===== config.mk =====
export PLATFORM = asap7
export DESIGN_NAME = uart_rx_fifo
export DESIGN_NICKNAME = d
export VERILOG_FILES = /design/src/rtl/uart_rx_fifo.sv
export SDC_FILE = /design/constraint.sdc
export NUM_CORES = 1
export LEC_CHECK = 0
export BUFFER_PORTS_ARGS = -buffer_cell BUFx2_ASAP7_75t_R
export CORE_ASPECT_RATIO = 0.8
export CORE_MARGIN = 2
export CORE_UTILIZATION = 36
export CORNER = WC
export CTS_CLUSTER_DIAMETER = 50
export DETAILED_ROUTE_END_ITERATION = 8
export MAX_ROUTING_LAYER = M5
export SYNTH_ARGS = -nofsm -noshare
export SYNTH_HDL_FRONTEND = slang
export SYNTH_SLANG_ARGS = --single-unit

===== constraint.sdc =====
# times in ps, capacitances in fF
create_clock -name clk -period 580 [get_ports clk]
set_input_delay 29 -clock clk [delete_from_list [all_inputs] [get_ports clk]]
set_output_delay 29 -clock clk [all_outputs]
set_load 2 [all_outputs]

===== src/rtl/uart_rx_fifo.sv =====
// uart_rx_fifo: filtered 8N1 UART receiver packing BYTES_PER_WORD bytes per word into a FWFT FIFO.
// Optional even-parity framing when UART_RX_PARITY_EN is defined.
`default_nettype none

module uart_rx_fifo #(
    parameter int CLK_PER_HALF_BIT = 5208,
    parameter int BYTES_PER_WORD   = 4,
    parameter int FIFO_DEPTH       = 4
) (
    input  logic                                clk,
    input  logic                                rstn,
    input  logic                                rxd,
    output logic [8*BYTES_PER_WORD-1:0]         rdata,
    output logic                                rdata_valid,
    input  logic                                rdata_ready,
    output logic [$clog2(FIFO_DEPTH+1)-1:0]     fifo_count,
    input  logic                                err_clear,
    output logic                                frame_err,
    output logic                                overrun_err,
    output logic                                parity_err
);

    localparam int WW    = 8 * BYTES_PER_WORD;
    localparam int CNT_W = $clog2(2 * CLK_PER_HALF_BIT);
    localparam int BC_W  = (BYTES_PER_WORD > 1) ? $clog2(BYTES_PER_WORD) : 1;
    localparam int PTR_W = $clog2(FIFO_DEPTH);
    localparam int CW    = $clog2(FIFO_DEPTH + 1);

    localparam logic [CNT_W-1:0] HALF_LAST = CNT_W'(CLK_PER_HALF_BIT - 1);
    localparam logic [CNT_W-1:0] FULL_LAST = CNT_W'(2 * CLK_PER_HALF_BIT - 1);
    localparam logic [BC_W-1:0]  LAST_BYTE = BC_W'(BYTES_PER_WORD - 1);
    localparam logic [CW-1:0]    DEPTH_C   = CW'(FIFO_DEPTH);

    localparam logic [2:0] S_IDLE   = 3'd0;
    localparam logic [2:0] S_START  = 3'd1;
    localparam logic [2:0] S_DATA   = 3'd2;
`ifdef UART_RX_PARITY_EN
    localparam logic [2:0] S_PARITY = 3'd3;
`endif
    localparam logic [2:0] S_STOP   = 3'd4;

    // Synchroniser and majority filter reset low so the line must be seen high before arming
    logic       sync1, sync2, rx_f;
    logic [1:0] hist;

    always_ff @(posedge clk) begin
        if (!rstn) begin
            sync1 <= 1'b0;
            sync2 <= 1'b0;
            hist  <= 2'b00;
            rx_f  <= 1'b0;
        end else begin
            sync1 <= rxd;
            sync2 <= sync1;
            hist  <= {hist[0], sync2};
            rx_f  <= (hist[1] & hist[0]) | (hist[1] & sync2) | (hist[0] & sync2);
        end
    end

    logic [2:0]       state, next_state;
    logic             armed, tick;
    logic [CNT_W-1:0] cnt;
    logic [2:0]       bit_cnt;
    logic [BC_W-1:0]  byte_cnt;
    logic [7:0]       shreg;
    logic [WW-1:0]    word, push_word;
    logic             shift_en, store, push, frame_set, par_set, par_drop;

    assign tick = (state == S_START) ? (cnt == HALF_LAST) : (cnt == FULL_LAST);

    always_ff @(posedge clk) begin
        if (!rstn) state <= S_IDLE;
        else       state <= next_state;
    end

    always_comb begin
        next_state = state;
        case (state)
            S_IDLE:   if (armed && !rx_f) next_state = S_START;
            S_START:  if (tick) next_state = rx_f ? S_IDLE : S_DATA;
`ifdef UART_RX_PARITY_EN
            S_DATA:   if (tick && bit_cnt == 3'd7) next_state = S_PARITY;
            S_PARITY: if (tick) next_state = S_STOP;
`else
            S_DATA:   if (tick && bit_cnt == 3'd7) next_state = S_STOP;
`endif
            S_STOP:   if (tick) next_state = S_IDLE;
            default:  next_state = S_IDLE;
        endcase
    end

    always_comb begin
        shift_en  = 1'b0;
        store     = 1'b0;
        push      = 1'b0;
        frame_set = 1'b0;
        case (state)
            S_DATA: shift_en = tick;
            S_STOP: if (tick) begin
                frame_set = !rx_f;
                store     = rx_f && !par_drop;
                push      = rx_f && !par_drop && (byte_cnt == LAST_BYTE);
            end
            default: ;
        endcase
    end

    always_comb begin
        push_word = word;
        push_word[8*byte_cnt +: 8] = shreg;
    end

    always_ff @(posedge clk) begin
        if (!rstn) begin
            armed    <= 1'b0;
            cnt      <= '0;
            bit_cnt  <= 3'd0;
            byte_cnt <= '0;
            shreg    <= 8'd0;
            word     <= '0;
        end else begin
            // Arming needs a high line while idle, so a break or a mid-frame reset cannot retrigger
            armed <= (state == S_IDLE) && (armed || rx_f);
            cnt   <= (state == S_IDLE || tick) ? '0 : cnt + CNT_W'(1);
            if (state != S_DATA) bit_cnt <= 3'd0;
            else if (tick)       bit_cnt <= bit_cnt + 3'd1;
            if (shift_en) shreg <= {rx_f, shreg[7:1]};
            if (frame_set || par_set) byte_cnt <= '0;
            else if (store)           byte_cnt <= push ? '0 : byte_cnt + BC_W'(1);
            if (store) word <= push_word;
        end
    end

`ifdef UART_RX_PARITY_EN
    assign par_set = (state == S_PARITY) && tick && (^{shreg, rx_f});

    always_ff @(posedge clk) begin
        if (!rstn) begin
            par_drop   <= 1'b0;
            parity_err <= 1'b0;
        end else begin
            if (state == S_IDLE) par_drop <= 1'b0;
            else if (par_set)    par_drop <= 1'b1;
            parity_err <= par_set ? 1'b1 : (err_clear ? 1'b0 : parity_err);
        end
    end
`else
    assign par_set    = 1'b0;
    assign par_drop   = 1'b0;
    assign parity_err = 1'b0;
`endif

    logic [WW-1:0]    mem [FIFO_DEPTH];
    logic [PTR_W-1:0] wptr, rptr;
    logic [CW-1:0]    count;
    logic             pop, full, wr;

    assign pop  = (count != '0) && rdata_ready;
    assign full = (count == DEPTH_C);
    // A pop in the same cycle frees the slot, so a full FIFO still accepts the push
    assign wr   = push && (!full || pop);

    always_ff @(posedge clk) begin
        if (wr) mem[wptr] <= push_word;
    end

    always_ff @(posedge clk) begin
        if (!rstn) begin
            wptr        <= '0;
            rptr        <= '0;
            count       <= '0;
            frame_err   <= 1'b0;
            overrun_err <= 1'b0;
        end else begin
            if (wr)  wptr <= wptr + PTR_W'(1);
            if (pop) rptr <= rptr + PTR_W'(1);
            case ({wr, pop})
                2'b10:   count <= count + CW'(1);
                2'b01:   count <= count - CW'(1);
                default: count <= count;
            endcase
            frame_err   <= frame_set ? 1'b1 : (err_clear ? 1'b0 : frame_err);
            overrun_err <= (push && full && !pop) ? 1'b1 : (err_clear ? 1'b0 : overrun_err);
        end
    end

    assign rdata_valid = (count != '0);
    assign rdata       = rdata_valid ? mem[rptr] : '0;
    assign fifo_count  = count;

endmodule

`default_nettype wire


==> results of run 1 <==
cell type report:
type,count,share of cell area
flip-flops and latches,207,0.407
clock buffers,19,0.0302
clock inverters,1,0.000984
inverters,97,0.0286
well taps,130,0.0256
tie cells,1,0.000295
multi-input cells,707,0.462
repair buffers,83,0.0448
critical path: stages (launching register included):
cell      delay (ps)
DFFHQNx1          86
OR2x2             43
OR5x1             83
OR3x1             55
AO21x2            48
OR5x1             92
BUFx3             64
NAND2x1           29
OA21x2            35
flip-flops by register name, indices dropped and copies added, names as in the netlist, named ones only:
| signal | cells |
|---|---|
| armed | 1 |
| rx_f | 1 |
| cnt | 14 |
| frame_err | 1 |
| fifo_count | 3 |
| byte_cnt | 2 |
| mem | 128 |
| overrun_err | 1 |
| sync2 | 1 |
| rptr | 2 |
| bit_cnt | 3 |
| word | 32 |
| hist | 2 |
| sync1 | 1 |
| state | 3 |
| wptr | 2 |
| shreg | 8 |
kinds of logic (layout without fill, tap and decap cells):
family / count (synthesis) / after routing
flip-flops: 207 / 207
other: 1 / 1
adder cells (fa/ha/maj): 1 / 1
AND/OR/NAND/NOR: 376 / 376
AO/OA/AOI/OAI: 324 / 324
XOR/XNOR: 6 / 6
buffers and inverters: 216 / 200
per-stage QoR:
step / utilization / cell area (um2)
floorplan: - / 142
global placement: 0.368 / 143
detailed placement: 0.368 / 143
CTS: 0.381 / 148
global route: 0.381 / 148
finish: 0.381 / 148
cell usage in the layout (no fill, tap or decap), types with 14 or more instances in the layout:
| master | count |
|---|---|
| INVx1 | 97 |
| BUFx2 | 72 |
| OA211x2 | 108 |
| DFFHQNx1 | 206 |
| AO21x1 | 71 |
| AND3x1 | 20 |
| NAND2x1 | 219 |
| OA21x2 | 133 |
| AND2x2 | 14 |
| OR3x1 | 15 |
| NOR2x1 | 74 |
repair_timing:
action	CTS	global route
resized for setup	0	1
setup buffers	0	0
hold buffers	8	0
endpoints found under the hold margin	12	0
setup endpoints to repair	0	8
routing by layer:
| metal | vias up | wire length [um] |
|---|---|---|
| M6 | 0 | 0 |
| M5 | 0 | 49 |
| M1 | 3662 | - |
| M7 | - | 0 |
| M3 | 267 | 1110 |
| M4 | 44 | 135 |
| M2 | 4961 | 1270 |
power groups by stage:
stage                     Clock (mW)  Sequential [mW]  Combinational (mW)
after detailed placement           0            0.356               0.144
after global routing           0.252            0.345               0.152
after floorplan                    0            0.356               0.111
final                          0.238            0.345               0.142
after global placement             0            0.356               0.144
after CTS                      0.242            0.345               0.145
worst min path at each step:
stage | slack, ps | endpoint | start
2_1_floorplan | 39 | sync1$_SDFF_PN0_ | rxd
5_1_grt | 6 | overrun_err$_SDFFE_PN0P_ | err_clear
6_report | 8 | fifo_count[1]$_SDFFE_PN0P_ | rdata_ready
3_5_place_dp | 65 | sync1$_SDFF_PN0_ | rxd
3_3_place_gp | 65 | sync1$_SDFF_PN0_ | rxd
4_1_cts | 4 | fifo_count[1]$_SDFFE_PN0P_ | rdata_ready
==> summary.log, run 1 <==
[run_status] run status complete, no violations
[worst_setup_path] launching element of the worst setup path cnt[5]$_SDFF_PP0_
[cells_and_area] final layout net count 1115
[drt] Residual DRC 0
[timing] Total Negative Setup Slacks 0 ps
[worst_setup_path] critical path fanouts, max 20
[yosys] post-synthesis cell type count 29
[min_path] WHS Path Cells 4
[yosys] complex-gate fraction of the synthesized area 0.238
[floorplan] Total Die Area 571 um2
[yosys] synthesized cell area 142 um2
[cells_and_area] non-filler cells, final 1245
[placement] Post-Place Cells 1217
[timing] worst clock skew 11.7 ps
[timing] unrepaired setup endpoints after global routing no
[worst_setup_path] Worst R2R End mem[3][9]$_DFFE_PP_
[clock_network] clock tree buffer depth 3
[grt] maximum number of pins on one net before global-route repair 68
[yosys] net count after synthesis 1136
[placement] count of port buffers added during placement 42
[grt] Congestion Overflow GR 0
[grt] GRT Total Usage 0.0690
[drt] post-detailed-routing wire length 2570 um
[worst_setup_path] CP endpoint mem[3][9]$_DFFE_PP_
[grt] M2 demand-to-capacity share in global routing 0.143
[grt] M4 usage in global routing 0.0108
[min_path] hold crit path type in -> reg
[timing] final worst setup slack 15.2 ps
[drt] Final ANT Viol Nets 0
[floorplan] starting density of the core 0.366
[worst_setup_path] depth of the most critical reg-to-reg path 8
[yosys] main area contributors after synthesis DFFHQNx1 (42%), NAND2x1 (13%), OA21x2 (9.5%)
[power_and_ir_drop] reported net switching power 192 uW
[clock_network] CTS tree built
[cells_and_area] area of all sequential standard cells 60.4 um2
[power_and_ir_drop] Peak supply drop 2.38 mV
[cells_and_area] number of filler instances in the final layout 1845
[power_and_ir_drop] leakage power figure 2150 nW
[yosys] proportion of register bits with asynchronous set or reset after synthesis 0
[yosys] area share of and/or/nand/nor cells after synthesis 0.236
[timing] Period Utilization, post-route 0.974
[timing] Worst-Margin Slew 251 ps
[timing] Worst slew margin 0.217
[floorplan] standard-cell rows 65
[timing] number of setup violations in the final report 0
[drt] routed wire length per instance 2.07 um
[power_and_ir_drop] relative contribution of sequential cells to total power 0.476
[worst_setup_path] register-to-register setup slack 15 ps
[worst_setup_path] Req. time, crit path 672 ps
[clock_network] CTS H-tree lvls 1
[yosys] main combinational cell family by area after synthesis compound AO/OA/AOI/OAI gates
[worst_setup_path] crit path kind reg -> reg
[clock_network] clock insertion delay at the later pin of the skew report 116 ps
[drt] Avg Vias per Cell 7.18
[floorplan] I/O pin count 44
[cells_and_area] combined area of the multi-input logic cells 68.5 um2
[drt] via count 8934
[grt] number of global-route vias before repair 7959
[clock_network] clock-pin slew on the worst setup and hold paths 21 ps
[yosys] leading post-synthesis cells by instance count NAND2x1 (219), DFFHQNx1 (207), OA21x2 (133), BUFx2 (108), OA211x2 (108)
[placement] HPWL after DPL 1640 um
[yosys] average instance area after synthesis 0.126 um2
[yosys] adder-cell share of the synthesized area 0.000923
[floorplan] Die Y 21.8 um
[worst_setup_path] type of origin of the critical path register
[timing] minimum clock period 565 ps
[clock_network] buffer cell driving the clock tree root BUFx8
[yosys] Synth warnings 1
[grt] first-pass GRT wire length 4100 um
[cells_and_area] relative area change from synthesis to final layout 4.21%
[power_and_ir_drop] switching portion of total power 0.265
[yosys] share of the synthesized area in the top cell type 0.424
[clock_network] number of clock sinks 207
[placement] setup slack at placement 18.8 ps
[yosys] most used standard cell by instance count after synthesis NAND2x1
[placement] placer congestion estimate 0.573
[worst_setup_path] reg2reg start cnt[5]$_SDFF_PP0_
[power_and_ir_drop] post-layout power 725 uW
[floorplan] placeable core region 389 um2
[drt] number of DRC markers in iteration 0 317
[timing] worst hold slack after final layout 8.38 ps
[yosys] xor and xnor area share after synthesis 0.00677
[drt] Pre-Repair DR Iteration Count 4
[timing] Final Hold Viols 0
[grt] Most Crowded Layer GR M2
[timing] upper clock frequency limit 1770 MHz
[timing] pins over their slew limit 0
[cells_and_area] antenna diode count 0
[yosys] sequential area share after synthesis 0.424
[power_and_ir_drop] share of power burned in the clock network 0.328
[floorplan] width of the chip 26.2 um
[power_and_ir_drop] Internal Dissipation 530 uW
[run] count of maximum capacitance violations 0
[worst_setup_path] arrival time of the worst setup path 656 ps
[cells_and_area] share of cells above drive strength 1 0.338
[worst_setup_path] Worst Setup End Kind register
[yosys] Yosys top cell by area DFFHQNx1
[yosys] FF+latch count, synth 207
[yosys] Main synth FF type DFFHQNx1
[grt] M3 routing resource usage after global routing 0.0962
[clock_network] cts bufs inserted 13
[power_and_ir_drop] Comb pwr share 0.195
[power_and_ir_drop] pwr dens 4890 mW/mm2
[yosys] Mapped Cells 1131
Note: power is estimated with default switching activity, not from simulation.
==> run 2, diff against run 1 <==
- CELL_PAD_IN_SITES_DETAIL_PLACEMENT: default -> 1
- CELL_PAD_IN_SITES_GLOBAL_PLACEMENT: default -> 1
- CORE_UTILIZATION: 36 -> 49
- PLACE_DENSITY_LB_ADDON: default -> 0.1
- clock period: 580 -> 630 ps (I/O delays scaled with it)
==> run 2 against run 1 <==
Net effect:
- sequential power shrank 7.8%
- die area down 22%
- core utilization is 15 points higher
- wire length grew 2.9%
- flip-flop and latch count stayed put
- setup slack improved by 24 ps
- worst hold slack gained 0.40 ps
- via count increased by 0.41%
- combinational power is 7% lower
- global-route usage is 2.4 points higher
- clock power grew 9.7%
- clock-buffer cell count up 25
- largest power group unchanged
==> summary.log, run 2 (synthesized netlist as in run 1, its figures left out) <==
[cells_and_area] combined area of the multi-input logic cells 68.5 um2
[worst_setup_path] most numerous cell on the critical path OR5x1
[grt] first-pass GRT wire length 4240 um
[grt] number of global-route vias before repair 8491
[clock_network] cts bufs inserted 26
[timing] minimum clock period 591 ps
[worst_setup_path] type of origin of the critical path register
[clock_network] number of clock sinks 207
[floorplan] I/O pin count 44
[placement] Post-Place Cells 1187
[placement] area after detailed placement 142 um2
[floorplan] Die Y 19.2 um
[timing] Period Utilization, post-route 0.938
[timing] worst clock skew 14.2 ps
[cells_and_area] Top Registers mem (128), word (32), cnt (14)
[drt] post-detailed-routing wire length 2650 um
[clock_network] buffer cell driving the clock tree root BUFx4
[timing] pins over their slew limit 0
[cells_and_area] most used cells in the layout excluding fill and tap cells NAND2x1 (219), DFFHQNx1 (206), OA21x2 (133)
[power_and_ir_drop] leakage power figure 2170 nW
[cells_and_area] non-filler cells, final 1244
[worst_setup_path] number of buffers and inverters on the critical path 2
[drt] Pre-Repair DR Iteration Count 3
[timing] upper clock frequency limit 1690 MHz
[drt] routed wire length per instance 2.13 um
[timing] number of setup violations in the final report 0
[clock_network] clock tree buffer depth 3
[worst_setup_path] cell-by-cell listing of the critical path INVx1 -> OR5x1 -> OR3x1 -> AO21x2 -> OR5x1 -> BUFx5 -> NAND2x1 -> OA21x2
[placement] placer congestion estimate 0.572
[floorplan] standard-cell rows 55
[drt] Avg Vias per Cell 7.21
[cells_and_area] final layout net count 1123
[timing] Total Negative Setup Slacks 0 ps
[cells_and_area] largest register by flop count mem
[power_and_ir_drop] Peak supply drop 1.80 mV
[floorplan] placeable core region 281 um2
[floorplan] width of the chip 23.0 um
[clock_network] clock insertion delay at the later pin of the skew report 144 ps
[worst_setup_path] kind of cell adding the most delay to the critical path simple AND/OR/NAND/NOR gates
[clock_network] CTS tree built
[clock_network] CTS H-tree lvls 1
[cells_and_area] most common library cell in the layout ignoring fill and taps NAND2x1
[worst_setup_path] critical path fanouts, max 29
[drt] Final ANT Viol Nets 0
[min_path] hold crit path type in -> reg
[cells_and_area] max FFs per register 128
[worst_setup_path] crit path kind reg -> reg
[run] count of maximum capacitance violations 0
[worst_setup_path] Req. time, crit path 745 ps
[grt] GRT Total Usage 0.0929
[cells_and_area] relative area change from synthesis to final layout 4.93%
[placement] HPWL after DPL 1720 um
[cells_and_area] post-route design area 149 um2
[timing] Worst slew margin 0.290
[drt] Residual DRC 0
[floorplan] Total Die Area 443 um2
[run_status] run status complete, no violations
[timing] unrepaired setup endpoints after global routing no
[worst_setup_path] arrival time of the worst setup path 706 ps
[cells_and_area] antenna diode count 0
[placement] count of port buffers added during placement 42
[cells_and_area] area of all sequential standard cells 60.4 um2
[clock_network] clock-pin slew on the worst setup and hold paths 24 ps
[floorplan] starting density of the core 0.505
[drt] number of DRC markers in iteration 0 199
[cells_and_area] share of cells above drive strength 1 0.349
[worst_setup_path] slowest cell on the critical path DFFHQNx1
[grt] Congestion Overflow GR 0
[drt] via count 8971
[worst_setup_path] maximum cell stage delay along the critical path 100 ps
[timing] Worst-Margin Slew 227 ps
[cells_and_area] number of filler instances in the final layout 1901
[timing] Final Hold Viols 0
[worst_setup_path] Worst Setup End Kind register
[power_and_ir_drop] pwr dens 4770 mW/mm2
[power_and_ir_drop] post-layout power 711 uW
[cells_and_area] final standard cell utilization of the core 0.530
[grt] maximum number of pins on one net before global-route repair 67
==> run 2: changes by cell type in the layout (fill, tap and decap cells not counted), sizes merged <==
cell / change
BUF: +20
INV: -1
==> run 2: layout make-up <==
type                    instances  share of cell area
multi-input cells             707               0.459
tie cells                       1            0.000293
well taps                     110              0.0215
clock buffers                  44              0.0447
repair buffers                 78              0.0412
flip-flops and latches        207               0.405
inverters                      97              0.0284
==> run 2: path summary, 6_finish.rpt <==
| check | endpoint | cells after the start | slack [ps] | from |
|---|---|---|---|---|
| worst max-delay path | mem[3][16]$_DFFE_PP_ | 8 | 39 | cnt[5]$_SDFF_PP0_ |
| worst min-delay path | fifo_count[1]$_SDFFE_PN0P_ | 5 | 9 | rdata_ready |
| worst max register to register | mem[3][16]$_DFFE_PP_ | 8 | 39 | cnt[5]$_SDFF_PP0_ |
| worst min register to register | sync2$_SDFF_PN0_ | 1 | 73 | sync1$_SDFF_PN0_ |
==> run 2: through the flow <==
step                      setup slack [ps]  hold slack, ps
after global routing                  24.7         0.00268
after CTS                             17.5            1.25
after global placement                48.2            67.5
after detailed placement              42.2            67.1
final                                 39.2            8.78
after floorplan                       52.6            41.1
==> run 2: repair_timing <==
| action | in CTS | in global routing |
|---|---|---|
| resized for setup | 0 | 1 |
| setup buffers | 0 | 0 |
| endpoints found under the setup margin | 0 | 10 |
| hold buffers | 13 | 0 |
| hold endpoints to repair | 33 | 0 |
==> run 2: tightest hold or removal path, cell delays in order <==
cell and delay [ps]:
BUFx2 19, BUFx2 34, OR4x1 36, AOI21x1 15, OA21x2 36
==> run 2: per-layer routing <==
metal	track usage	wire [um]	up-vias
M1	-	-	3689
M7	-	0	-
M3	0.137	1180	235
M4	0.0149	142	67
M5	0.0126	68	0
M6	-	0	0
M2	0.181	1260	4980
==> run 2: where the power goes <==
part,internal [mW],switching [mW],total [mW],leakage [nW]
combinational,0.0610,0.0699,0.132,1470
sequential,0.313,0.00384,0.318,574
clock,0.155,0.106,0.261,123
==> run 3, diff against run 2 <==
- CORE_UTILIZATION: 49 -> 40
- PLACE_DENSITY_LB_ADDON: 0.1 -> 0.08
- SKIP_LAST_GASP: default -> 1
==> run 3 against run 2 <==
Net effect:
- wire length up 4.5%
- largest cell class unchanged
- global-route usage down 1.1 points
- highest routed layer unchanged
- non-clock buffer count up 4
- final cell count up 1.1%
- critical endpoint is now rdata[22]
==> summary.log, run 3 (synthesized netlist as in run 1, its figures left out) <==
[cells_and_area] most used cells in the layout excluding fill and tap cells NAND2x1 (219), DFFHQNx1 (206), OA21x2 (133)
[min_path] WHS Endpoint wptr[0]$_SDFFE_PN0P_
[timing] Total Negative Setup Slacks 0 ps
[timing] number of setup violations in the final report 0
[floorplan] width of the chip 25.1 um
[clock_network] number of clock sinks 207
[timing] pins over their slew limit 0
[clock_network] clock-pin slew on the worst setup and hold paths 22 ps
[worst_setup_path] Worst R2R End mem[3][25]$_DFFE_PP_
[floorplan] standard-cell rows 61
[clock_network] clock tree buffer depth 3
[clock_network] CTS H-tree lvls 1
[cells_and_area] number of filler instances in the final layout 2142
[worst_setup_path] Req. time, crit path 599 ps
[min_path] Worst Min Path Start rstn
[timing] minimum clock period 593 ps
[clock_network] cts bufs inserted 26
[grt] first-pass GRT wire length 4360 um
[cells_and_area] Top Registers mem (128), word (32), cnt (14)
[cells_and_area] final layout net count 1127
[worst_setup_path] register-to-register setup slack 43 ps
[grt] maximum number of pins on one net before global-route repair 66
[drt] Avg Vias per Cell 7.05
[timing] final worst setup slack 36.8 ps
[grt] number of global-route vias before repair 8316
[timing] Worst slew margin 0.291
[floorplan] I/O pin count 44
[power_and_ir_drop] leakage power figure 2160 nW
[drt] Residual DRC 0
[run_status] run status complete, no violations
[power_and_ir_drop] pwr dens 4630 mW/mm2
[drt] Final ANT Viol Nets 0
[worst_setup_path] type of origin of the critical path register
[run] count of maximum capacitance violations 0
[floorplan] Total Die Area 523 um2
[cells_and_area] max FFs per register 128
[floorplan] starting density of the core 0.411
[drt] Pre-Repair DR Iteration Count 3
[placement] placer congestion estimate 0.548
[drt] number of DRC markers in iteration 0 192
[cells_and_area] post-route design area 149 um2
[worst_setup_path] reg2reg start cnt[5]$_SDFF_PP0_
[cells_and_area] antenna diode count 0
[cells_and_area] share of cells above drive strength 1 0.350
[worst_setup_path] arrival time of the worst setup path 562 ps
[placement] setup slack at placement 45.0 ps
[clock_network] clock insertion delay at the later pin of the skew report 143 ps
[timing] unrepaired setup endpoints after global routing no
[min_path] WHS Path Cells 4
[timing] Worst-Margin Slew 227 ps
[drt] via count 8873
[drt] routed wire length per instance 2.20 um
[timing] Final Hold Viols 0
[worst_setup_path] crit path kind reg -> out
[timing] Period Utilization, post-route 0.942
[min_path] hold crit path type in -> reg
[power_and_ir_drop] Peak supply drop 2.06 mV
[timing] upper clock frequency limit 1690 MHz
[worst_setup_path] Worst Setup End Kind output pin
[cells_and_area] relative area change from synthesis to final layout 4.93%
[worst_setup_path] critical path fanouts, max 35
[cells_and_area] largest register by flop count mem
[timing] worst clock skew 11.1 ps
[floorplan] placeable core region 346 um2
[clock_network] buffer cell driving the clock tree root BUFx4
[placement] area after detailed placement 142 um2
[worst_setup_path] depth of the most critical reg-to-reg path 8
[clock_network] CTS tree built
[placement] HPWL after DPL 1770 um
[clock_network] Post CTS Setup Buffer Count 0
[floorplan] Die Y 20.9 um
[grt] GRT Total Usage 0.0815
[drt] post-detailed-routing wire length 2760 um
[grt] Congestion Overflow GR 0
[placement] count of port buffers added during placement 42
[cells_and_area] most common library cell in the layout ignoring fill and taps NAND2x1
[run 3: cell types whose count changed in the layout (fill, tap and decap cells not counted)]
cell    change
BUFx24      -2
BUFx4f      +2
BUFx8       +1
BUFx5       +1
[run 3: timing repair]
item	CTS	global route
hold buffers	15	0
endpoints found under the setup margin	0	2
hold endpoints to repair	17	0
resized for setup	0	1
[run 3: layout make-up]
type,instances,area [um2],share of cell area
inverters,97,4.24,0.0284
flip-flops and latches,207,60.4,0.405
multi-input cells,707,68.5,0.459
clock buffers,42,5.99,0.0402
tie cells,1,0.0437,0.000293
repair buffers,82,6.49,0.0435
well taps,122,3.56,0.0238
[run 3: worst max path at each step]
stage                                     from              endpoint  slack, ps  depth (start not counted)
global route                          register             rdata[25]          9                          4
CTS                 fifo_count[0]$_SDFFE_PN0P_             rdata[27]         22                          5
detailed placement           cnt[5]$_SDFF_PP0_  mem[3][24]$_DFFE_PP_         45                          8
finish                                register             rdata[22]         37                          4
floorplan                    cnt[5]$_SDFF_PP0_  mem[3][13]$_DFFE_PP_         53                          9
global placement             cnt[5]$_SDFF_PP0_  mem[3][24]$_DFFE_PP_         49                          8
[run 3: stage by stage]
step / util / instances / hold slack, ps / power (mW)
after detailed placement: 0.411 / 1201 / 67.1 / 0.462
after global routing: 0.431 / 1258 / 6.52 / 0.718
after global placement: 0.411 / 1201 / 67.0 / 0.462
after CTS: 0.431 / 1258 / 7.57 / 0.701
final: 0.431 / 1258 / 14.7 / 0.691
after floorplan: - / 1131 / 41.1 / 0.430
[run 3: layer usage]
metal | track usage | wire length, um
M5 | 0.0109 | 67
M7 | - | 0
M4 | 0.0177 | 155
M2 | 0.163 | 1350
M3 | 0.114 | 1190
M6 | - | 0
[run 3: critical path, cell delays in order, from the launching register on]
cell and delay (ps):
DFFHQNx3 163, BUFx5 91, OA211x2 71, OA21x2 40, BUFx2 34
[run 3: power by group]
| part | internal (mW) | total (mW) | switching [mW] |
|---|---|---|---|
| Combinational | 0.0605 | 0.131 | 0.0687 |
| Clock | 0.135 | 0.241 | 0.106 |
| Sequential | 0.313 | 0.319 | 0.00464 |
| Total | 0.509 | 0.691 | 0.179 |
